## config.mk

```make
export PLATFORM = ihp-sg13g2
export DESIGN_NAME = sme_feeder
export DESIGN_NICKNAME = d
export VERILOG_FILES = /design/src/rtl/sme_pkg.sv /design/src/rtl/sme_char_buf.sv /design/src/rtl/sme_feeder.sv
export SDC_FILE = /design/constraint.sdc
export NUM_CORES = 1
export LEC_CHECK = 0
export ABC_AREA = 1
export BUFFER_PORTS_ARGS = -buffer_cell sg13g2_buf_4
export CORE_MARGIN = 20
export CORE_UTILIZATION = 61
export DETAILED_ROUTE_END_ITERATION = 7
export PLACE_DENSITY = 0.81
export SLEW_MARGIN = 15
export SYNTH_ARGS = -nofsm -noshare
export SYNTH_HDL_FRONTEND = slang
export SYNTH_HIERARCHICAL = 1
export SYNTH_SLANG_ARGS = --single-unit
export TNS_END_PERCENT = 100
```

## constraint.sdc

```tcl
create_clock -name i_clk -period 3.35 [get_ports i_clk]
set_clock_uncertainty 0.15 [all_clocks]
set_input_delay 0.1675 -clock i_clk [delete_from_list [all_inputs] [get_ports i_clk]]
set_output_delay 0.1675 -clock i_clk [all_outputs]
set_load 0.02 [all_outputs]
```

## src/rtl/sme_pkg.sv

```systemverilog
// Shared definitions for the string-matching-engine feeder: widths,
// buffer depth defaults, FSM state encoding and special characters.
package sme_pkg;

  localparam int CHAR_W      = 8;
  localparam int IDX_W       = 5;
  localparam int MAX_STR_DEF = 32;
  localparam int MAX_PAT_DEF = 8;

  // Pattern metacharacters understood by the engine
  localparam logic [CHAR_W-1:0] CH_DOT    = 8'd46;
  localparam logic [CHAR_W-1:0] CH_DOLLAR = 8'd36;
  localparam logic [CHAR_W-1:0] CH_CARET  = 8'd94;
  localparam logic [CHAR_W-1:0] CH_SPACE  = 8'd32;

  // Feeder state encoding
  typedef logic [2:0] sme_state_t;
  localparam sme_state_t ST_IDLE     = 3'd0;
  localparam sme_state_t ST_SEND_STR = 3'd1;
  localparam sme_state_t ST_SEND_PAT = 3'd2;
  localparam sme_state_t ST_WAIT_RES = 3'd3;
  localparam sme_state_t ST_DONE     = 3'd4;

  // The feeder is busy in every state except IDLE
  function automatic logic state_busy(input sme_state_t st);
    return (st != ST_IDLE);
  endfunction

endpackage

```

## src/rtl/sme_char_buf.sv

```systemverilog
// Depth-N byte buffer with an append-only length counter. Writes to a full
// buffer are dropped and reported through o_drop for one cycle.
module sme_char_buf
  import sme_pkg::*;
#(
  parameter  int DEPTH = MAX_PAT_DEF,
  parameter  int W     = CHAR_W,
  localparam int LEN_W = $clog2(DEPTH + 1),
  localparam int AW    = $clog2(DEPTH)
) (
  input  logic             i_clk,
  input  logic             i_reset,
  input  logic             i_clr,
  input  logic             i_wr_en,
  input  logic [W-1:0]     i_wr_data,
  input  logic [AW-1:0]    i_rd_idx,
  output logic [W-1:0]     o_rd_data,
  output logic [LEN_W-1:0] o_len,
  output logic             o_drop
);

  logic [W-1:0]     r_mem [DEPTH];
  logic [LEN_W-1:0] r_len;
  logic             w_full;

  assign w_full    = (r_len == LEN_W'(DEPTH));
  assign o_drop    = i_wr_en & w_full & ~i_clr;
  assign o_rd_data = r_mem[i_rd_idx];
  assign o_len     = r_len;

  // Length counter and storage: clear wins over append, full drops the write
  always_ff @(posedge i_clk) begin
    if (i_reset) begin
      r_len <= '0;
      for (int i = 0; i < DEPTH; i++) begin
        r_mem[i] <= '0;
      end
    end else if (i_clr) begin
      r_len <= '0;
    end else if (i_wr_en && !w_full) begin
      r_mem[r_len[AW-1:0]] <= i_wr_data;
      r_len                <= r_len + LEN_W'(1);
    end else begin
      r_len <= r_len;
    end
  end

endmodule

```

## src/rtl/sme_feeder.sv

```systemverilog
// Transmit-side driver for the string-matching engine. Holds one string and
// one pattern written by the host, streams them to the engine, waits for the
// engine result (or a timeout) and hands it back to the host. The string is
// retained across transactions so pattern queries can run back to back.
module sme_feeder
  import sme_pkg::*;
#(
  parameter int MAX_STR = MAX_STR_DEF,
  parameter int MAX_PAT = MAX_PAT_DEF,
  parameter int TIMEOUT = 255
) (
  input  logic              i_clk,
  input  logic              i_reset,
  input  logic              i_wr_en,
  input  logic              i_wr_sel,
  input  logic [CHAR_W-1:0] i_wr_data,
  input  logic              i_buf_clr,
  input  logic              i_start,
  input  logic              i_reuse_string,
  output logic              o_busy,
  output logic [CHAR_W-1:0] o_chardata,
  output logic              o_isstring,
  output logic              o_ispattern,
  input  logic              i_valid,
  input  logic              i_match,
  input  logic [IDX_W-1:0]  i_match_index,
  output logic              o_res_valid,
  output logic              o_res_match,
  output logic [IDX_W-1:0]  o_res_index,
  output logic              o_res_err,
  output logic              o_ovf
);

  localparam int SLEN_W = $clog2(MAX_STR + 1);
  localparam int PLEN_W = $clog2(MAX_PAT + 1);
  localparam int SIDX_W = $clog2(MAX_STR);
  localparam int PIDX_W = $clog2(MAX_PAT);
  localparam int CNT_W  = (SLEN_W > PLEN_W) ? SLEN_W : PLEN_W;
  localparam int WAIT_W = $clog2(TIMEOUT + 1);

  // Host-side command decode; a start in the same cycle masks clear/write so
  // the transaction always runs on the lengths it was launched with.
  logic              w_idle;
  logic              w_take_start;
  logic              w_clr_cmd;
  logic              w_wr_cmd;
  logic              w_str_wr;
  logic              w_pat_wr;
  logic              w_pat_clr;
  logic              w_str_drop;
  logic              w_pat_drop;
  logic              w_err_empty;
  logic [SLEN_W-1:0] w_str_len;
  logic [PLEN_W-1:0] w_pat_len;
  logic [CHAR_W-1:0] w_str_rd;
  logic [CHAR_W-1:0] w_pat_rd;

  // Next-state values
  sme_state_t        w_state_nx;
  logic [CNT_W-1:0]  w_idx_nx;
  logic [CNT_W-1:0]  w_idx_inc;
  logic [WAIT_W-1:0] w_wait_nx;
  logic              w_res_match_nx;
  logic [IDX_W-1:0]  w_res_index_nx;
  logic              w_res_err_nx;

  // State and registered outputs
  sme_state_t        r_state;
  logic [CNT_W-1:0]  r_idx;
  logic [WAIT_W-1:0] r_wait;
  logic              r_busy;
  logic [CHAR_W-1:0] r_chardata;
  logic              r_isstring;
  logic              r_ispattern;
  logic              r_res_valid;
  logic              r_res_match;
  logic [IDX_W-1:0]  r_res_index;
  logic              r_res_err;
  logic              r_ovf;

  assign w_idle       = (r_state == ST_IDLE);
  assign w_take_start = w_idle & i_start;
  assign w_clr_cmd    = w_idle & i_buf_clr & ~i_start;
  assign w_wr_cmd     = w_idle & i_wr_en & ~i_buf_clr & ~i_start;
  assign w_str_wr     = w_wr_cmd & ~i_wr_sel;
  assign w_pat_wr     = w_wr_cmd & i_wr_sel;
  // The pattern is consumed by every completed transaction
  assign w_pat_clr    = w_clr_cmd | (r_state == ST_DONE);
  assign w_err_empty  = (w_pat_len == '0) || (!i_reuse_string && (w_str_len == '0));
  assign w_idx_inc    = r_idx + CNT_W'(1);

  sme_char_buf #(.DEPTH(MAX_STR), .W(CHAR_W)) u_str_buf (
    .i_clk     (i_clk),
    .i_reset   (i_reset),
    .i_clr     (w_clr_cmd),
    .i_wr_en   (w_str_wr),
    .i_wr_data (i_wr_data),
    .i_rd_idx  (w_idx_nx[SIDX_W-1:0]),
    .o_rd_data (w_str_rd),
    .o_len     (w_str_len),
    .o_drop    (w_str_drop)
  );

  sme_char_buf #(.DEPTH(MAX_PAT), .W(CHAR_W)) u_pat_buf (
    .i_clk     (i_clk),
    .i_reset   (i_reset),
    .i_clr     (w_pat_clr),
    .i_wr_en   (w_pat_wr),
    .i_wr_data (i_wr_data),
    .i_rd_idx  (w_idx_nx[PIDX_W-1:0]),
    .o_rd_data (w_pat_rd),
    .o_len     (w_pat_len),
    .o_drop    (w_pat_drop)
  );

  // Next-state, character index, wait counter and result capture
  always_comb begin
    w_state_nx     = r_state;
    w_idx_nx       = r_idx;
    w_wait_nx      = r_wait;
    w_res_match_nx = r_res_match;
    w_res_index_nx = r_res_index;
    w_res_err_nx   = r_res_err;
    case (r_state)
      ST_IDLE: begin
        if (i_start) begin
          w_idx_nx  = '0;
          w_wait_nx = '0;
          if (w_err_empty) begin
            w_state_nx     = ST_DONE;
            w_res_err_nx   = 1'b1;
            w_res_match_nx = 1'b0;
            w_res_index_nx = '0;
          end else if (i_reuse_string) begin
            w_state_nx = ST_SEND_PAT;
          end else begin
            w_state_nx = ST_SEND_STR;
          end
        end else begin
          w_state_nx = ST_IDLE;
        end
      end
      ST_SEND_STR: begin
        if (w_idx_inc == CNT_W'(w_str_len)) begin
          w_state_nx = ST_SEND_PAT;
          w_idx_nx   = '0;
        end else begin
          w_idx_nx = w_idx_inc;
        end
      end
      ST_SEND_PAT: begin
        if (w_idx_inc == CNT_W'(w_pat_len)) begin
          w_state_nx = ST_WAIT_RES;
          w_idx_nx   = '0;
          w_wait_nx  = '0;
        end else begin
          w_idx_nx = w_idx_inc;
        end
      end
      ST_WAIT_RES: begin
        if (i_valid) begin
          w_state_nx     = ST_DONE;
          w_res_match_nx = i_match;
          w_res_index_nx = i_match_index;
          w_res_err_nx   = 1'b0;
        end else if (r_wait == WAIT_W'(TIMEOUT - 1)) begin
          w_state_nx     = ST_DONE;
          w_res_match_nx = 1'b0;
          w_res_index_nx = '0;
          w_res_err_nx   = 1'b1;
        end else begin
          w_wait_nx = r_wait + WAIT_W'(1);
        end
      end
      ST_DONE: begin
        w_state_nx = ST_IDLE;
      end
      default: begin
        w_state_nx = ST_IDLE;
        w_idx_nx   = '0;
        w_wait_nx  = '0;
      end
    endcase
  end

  // FSM registers; outputs are registered from the next state so the engine
  // sees the first character in the cycle right after start is sampled
  always_ff @(posedge i_clk) begin
    if (i_reset) begin
      r_state     <= ST_IDLE;
      r_idx       <= '0;
      r_wait      <= '0;
      r_busy      <= 1'b0;
      r_chardata  <= '0;
      r_isstring  <= 1'b0;
      r_ispattern <= 1'b0;
      r_res_valid <= 1'b0;
      r_res_match <= 1'b0;
      r_res_index <= '0;
      r_res_err   <= 1'b0;
    end else begin
      r_state     <= w_state_nx;
      r_idx       <= w_idx_nx;
      r_wait      <= w_wait_nx;
      r_busy      <= state_busy(w_state_nx);
      r_isstring  <= (w_state_nx == ST_SEND_STR);
      r_ispattern <= (w_state_nx == ST_SEND_PAT);
      if (w_state_nx == ST_SEND_STR) begin
        r_chardata <= w_str_rd;
      end else if (w_state_nx == ST_SEND_PAT) begin
        r_chardata <= w_pat_rd;
      end else begin
        r_chardata <= '0;
      end
      r_res_valid <= (w_state_nx == ST_DONE);
      r_res_match <= w_res_match_nx;
      r_res_index <= w_res_index_nx;
      r_res_err   <= w_res_err_nx;
    end
  end

  // Sticky overflow flag: cleared by an accepted start or a buffer clear
  always_ff @(posedge i_clk) begin
    if (i_reset) begin
      r_ovf <= 1'b0;
    end else if (w_take_start || w_clr_cmd) begin
      r_ovf <= 1'b0;
    end else if (w_str_drop || w_pat_drop) begin
      r_ovf <= 1'b1;
    end else begin
      r_ovf <= r_ovf;
    end
  end

  assign o_busy      = r_busy;
  assign o_chardata  = r_chardata;
  assign o_isstring  = r_isstring;
  assign o_ispattern = r_ispattern;
  assign o_res_valid = r_res_valid;
  assign o_res_match = r_res_match;
  assign o_res_index = r_res_index;
  assign o_res_err   = r_res_err;
  assign o_ovf       = r_ovf;

endmodule
```

==> impl_metrics.env <==
export IMPL_die_w_um=285
export IMPL_via_count=19300
export IMPL_grt_pass1_wl_um=127000
export IMPL_drt_wirelength_per_cell_um=26.6
export IMPL_period_minus_slack_ns=3.11
export IMPL_path_max_fanout=8
export IMPL_fin_ws_ns=0.239
export IMPL_num_io_pins=42
export IMPL_drcViolationCount=0
export IMPL_h_tree_depth=3
export IMPL_cellPowerDensity_mw_per_mm2=231
export IMPL_die_area_mm2=0.0812
export IMPL_power_w=0.00983
export IMPL_leakagePower_nw=1250
export IMPL_cpMostUsedCell="nand2_1"
export IMPL_dieHeight_um=285
export IMPL_cts_tree="built"
export IMPL_cpLargestDelayFamily="simple AND/OR/NAND/NOR gates"
export IMPL_drt_initial_drc_count=1513
export IMPL_coreArea_mm2=0.0592
export IMPL_numCtsBuffers=55
export IMPL_cts_clk_slew_worst_paths_ns=0.03
export IMPL_ant_nets=0
export IMPL_combPwrFrac_pct=3.6
export IMPL_crit_path_end_kind="flip-flop"
export IMPL_yosysSeqAreaShare_pct=49.0
export IMPL_synthToLayoutAreaGrowth_pct=16.3
export IMPL_synthCells=2580
export IMPL_ys_types=30
export IMPL_pwr_share_seq_pct=60.4
export IMPL_portBuffers=41
export IMPL_setup_viol_count_final=0
export IMPL_status="finished, final reports clean"
export IMPL_clk_path_buf_depth=3
export IMPL_reg2regPathDepth=21
export IMPL_grt_max_degree=9
export IMPL_clkPwrFrac_pct=35.9
export IMPL_clk_latency_ns=0.32
export IMPL_path_cells="nand3_1 -> buf_2 -> nor2_2 -> nand2_2 -> nand2_1 -> nand2_1 -> nand2_1 -> nand2_1 -> nand2_1 -> nand2_2 -> nand2_1 -> nand2_1 -> nand2_1 -> buf_1 -> buf_1 -> buf_1 -> buf_1 -> nor2_1 -> a21oi_1 -> nand3_1 -> nand2_1"
export IMPL_p_int_w=0.00829
export IMPL_start_kind="flip-flop"
export IMPL_ys_warn_count=5
export IMPL_crit_buf_inv=5
export IMPL_worst_ep_arrival_time_ns=3.17
export IMPL_clock_sinks=366
export IMPL_drv_cap=0
export IMPL_hold_class="primary input to flip-flop"
export IMPL_slew_headroom_pct=76.3
export IMPL_gp_congestion=0.503
export IMPL_final_core_util_pct=71.9
export IMPL_synth_area_mm2=0.0366
export IMPL_worstPathRequired_ns=3.41
export IMPL_p_sw_w=0.00154
export IMPL_synth_area_top_cells="dfrbpq_1 (49%), nand3_1 (18%), nand2_1 (12%)"
export IMPL_min_period_over_period_pct=92.9
export IMPL_via_per_inst=6.20
export IMPL_synth_seq_cells=366
export IMPL_nNetsFinal=3139
export IMPL_start_util_pct=61.8
export IMPL_track_usage_pct=13.1
export IMPL_wl_um=83100
export IMPL_synth_most_common_cell="nand3_1"
export IMPL_peakVddDrop_uv=6830
export IMPL_layout_drive_gt1_share_pct=4.91
export IMPL_drtPass1Iterations=5
export IMPL_synth_top_flop_cell="dfrbpq_1"
export IMPL_root_buffer="buf_8"
export IMPL_multi_input_area_mm2=0.0159
export IMPL_hold_viol=0
export IMPL_drv_slew=0
export IMPL_dp_slack_ns=0.241
export IMPL_worst_slew_pin_slew_ns=0.595
export IMPL_seq_area_mm2=0.0179
export IMPL_place_hpwl_um=63500
export IMPL_grt_antenna_before_repair=0
export IMPL_min_path_cells=4
export IMPL_drv_fanout=0
export IMPL_grt_overflow=0
export IMPL_switching_share_pct=15.6
export IMPL_tns_ns=0
export IMPL_synth_top_cell_by_area="dfrbpq_1"
export IMPL_cpPeakStageDelay_ns=0.27
export IMPL_cp_depth=21
export IMPL_max_freq_mhz=321
export IMPL_grt_pass1_vias=18600
export IMPL_synthTopCellsByCount="nand3_1 (716), nand2_1 (619), dfrbpq_1 (366)"
export IMPL_antenna_cells=0
export IMPL_slowest_stage="dfrbpq_1"
export IMPL_avgSynthCellArea_um2=14.2
export IMPL_tap_cells=0
export IMPL_rows=64
export IMPL_fillerInstances=2810
export IMPL_synth_top_area_share_pct=49.0
export IMPL_critPathKind="flip-flop to flip-flop"
[final timing paths]
path	slack (ns)	start	to
worst min register to register	0.14	u_str_buf/r_mem[3][4]	u_str_buf/r_mem[3][4]
worst min-delay path	0.05	i_valid	o_res_index[4]
worst max-delay path	0.24	r_idx[0]	o_chardata[0]
worst max register to register	0.24	r_idx[0]	o_chardata[0]
[metal layers]
metal	GRT usage, %	wire length, um	vias up
Metal2	32.1	40100	8828
Metal4	0.469	5850	29
Metal1	-	-	9537
Metal3	21.2	36900	924
Metal5	0	196	-
[what timing repair did]
action | CTS | global route
setup endpoints to repair | 0 | 8
hold endpoints to repair | 53 | 0
hold buffers | 17 | 0
setup buffers | 0 | 2
gates resized for setup | 0 | 2
[area by class of cell]
cell class / count / area share [%]
sequential: 366 / 42.1
clock inverter: 1 / 0.0170
clock buffer: 57 / 5.61
inverter: 124 / 1.60
multi-input combinational: 1854 / 37.3
timing repair buffer: 350 / 7.10
tie: 366 / 6.24
[worst register-to-register path: stages, from the launching register on]
cell and delay (ns):
dfrbpq_1 0.27, nand3_1 0.11, buf_2 0.11, nor2_2 0.11, nand2_2 0.10, nand2_1 0.05, nand2_1 0.09, nand2_1 0.06
nand2_1 0.07, nand2_1 0.06, nand2_2 0.08, nand2_1 0.10, nand2_1 0.09, nand2_1 0.16, buf_1 0.26, buf_1 0.26
buf_1 0.21, buf_1 0.19, nor2_1 0.08, a21oi_1 0.14, nand3_1 0.20, nand2_1 0.06
[through the flow]
step | area (um2) | hold slack, ns | cells
2_1_floorplan | 39300 | 0.114 | 2943
3_3_place_gp | 39900 | 0.126 | 3041
3_5_place_dp | 39900 | 0.127 | 3041
4_1_cts | 42600 | 0.000498 | 3116
5_1_grt | 42600 | 0.0269 | 3118
6_report | 42600 | 0.0490 | 3118
[sequential cells by signal (all words and copies together) (netlist names), 3 cells and up]
| signal | count |
|---|---|
| o_chardata | 8 |
| o_res_index | 5 |
| r_idx | 6 |
| r_state | 3 |
| r_wait | 8 |
| u_pat_buf/o_len | 4 |
| u_pat_buf/r_mem | 64 |
| u_str_buf/o_len | 6 |
| u_str_buf/r_mem | 256 |
[power by group through the flow]
stage          sequential, W  clock [W]  combinational [W]
6_report             0.00594    0.00353           0.000359
5_1_grt              0.00594    0.00368           0.000394
4_1_cts              0.00594    0.00353           0.000342
3_5_place_dp         0.00599          0           0.000329
3_3_place_gp         0.00599          0           0.000325
2_1_floorplan        0.00599          0           0.000206
[cells by family (layout without fill, tap and decap cells)]
logic type | count (synthesis) | after routing | share of synthesized area, %
xor gates and xnor gates | 9 | 9 | 0.357
AOI/OAI and AO/OA | 182 | 182 | 4.61
DFF | 366 | 366 | 49.0
and+or+nand+nor | 1663 | 1663 | 38.5
other | 3 | 366 | 0.0595
buffers and inverters | 357 | 532 | 7.54
[placed cells by master (no fill, tap or decap), types with 9 or more instances in the layout]
master,instances
nand2b_1,103
nor2b_1,11
buf_8,9
nand3_1,716
dlygate4sd3_1,17
a21oi_1,77
buf_16,48
nand2_1,619
nand3b_1,46
buf_2,17
inv_1,120
nor3_1,23
nor2_1,97
tiehi,366
buf_4,41
nor2_2,14
buf_1,275
dfrbpq_1,366
o21ai_1,92
Power figures use the tool's default switching activity.
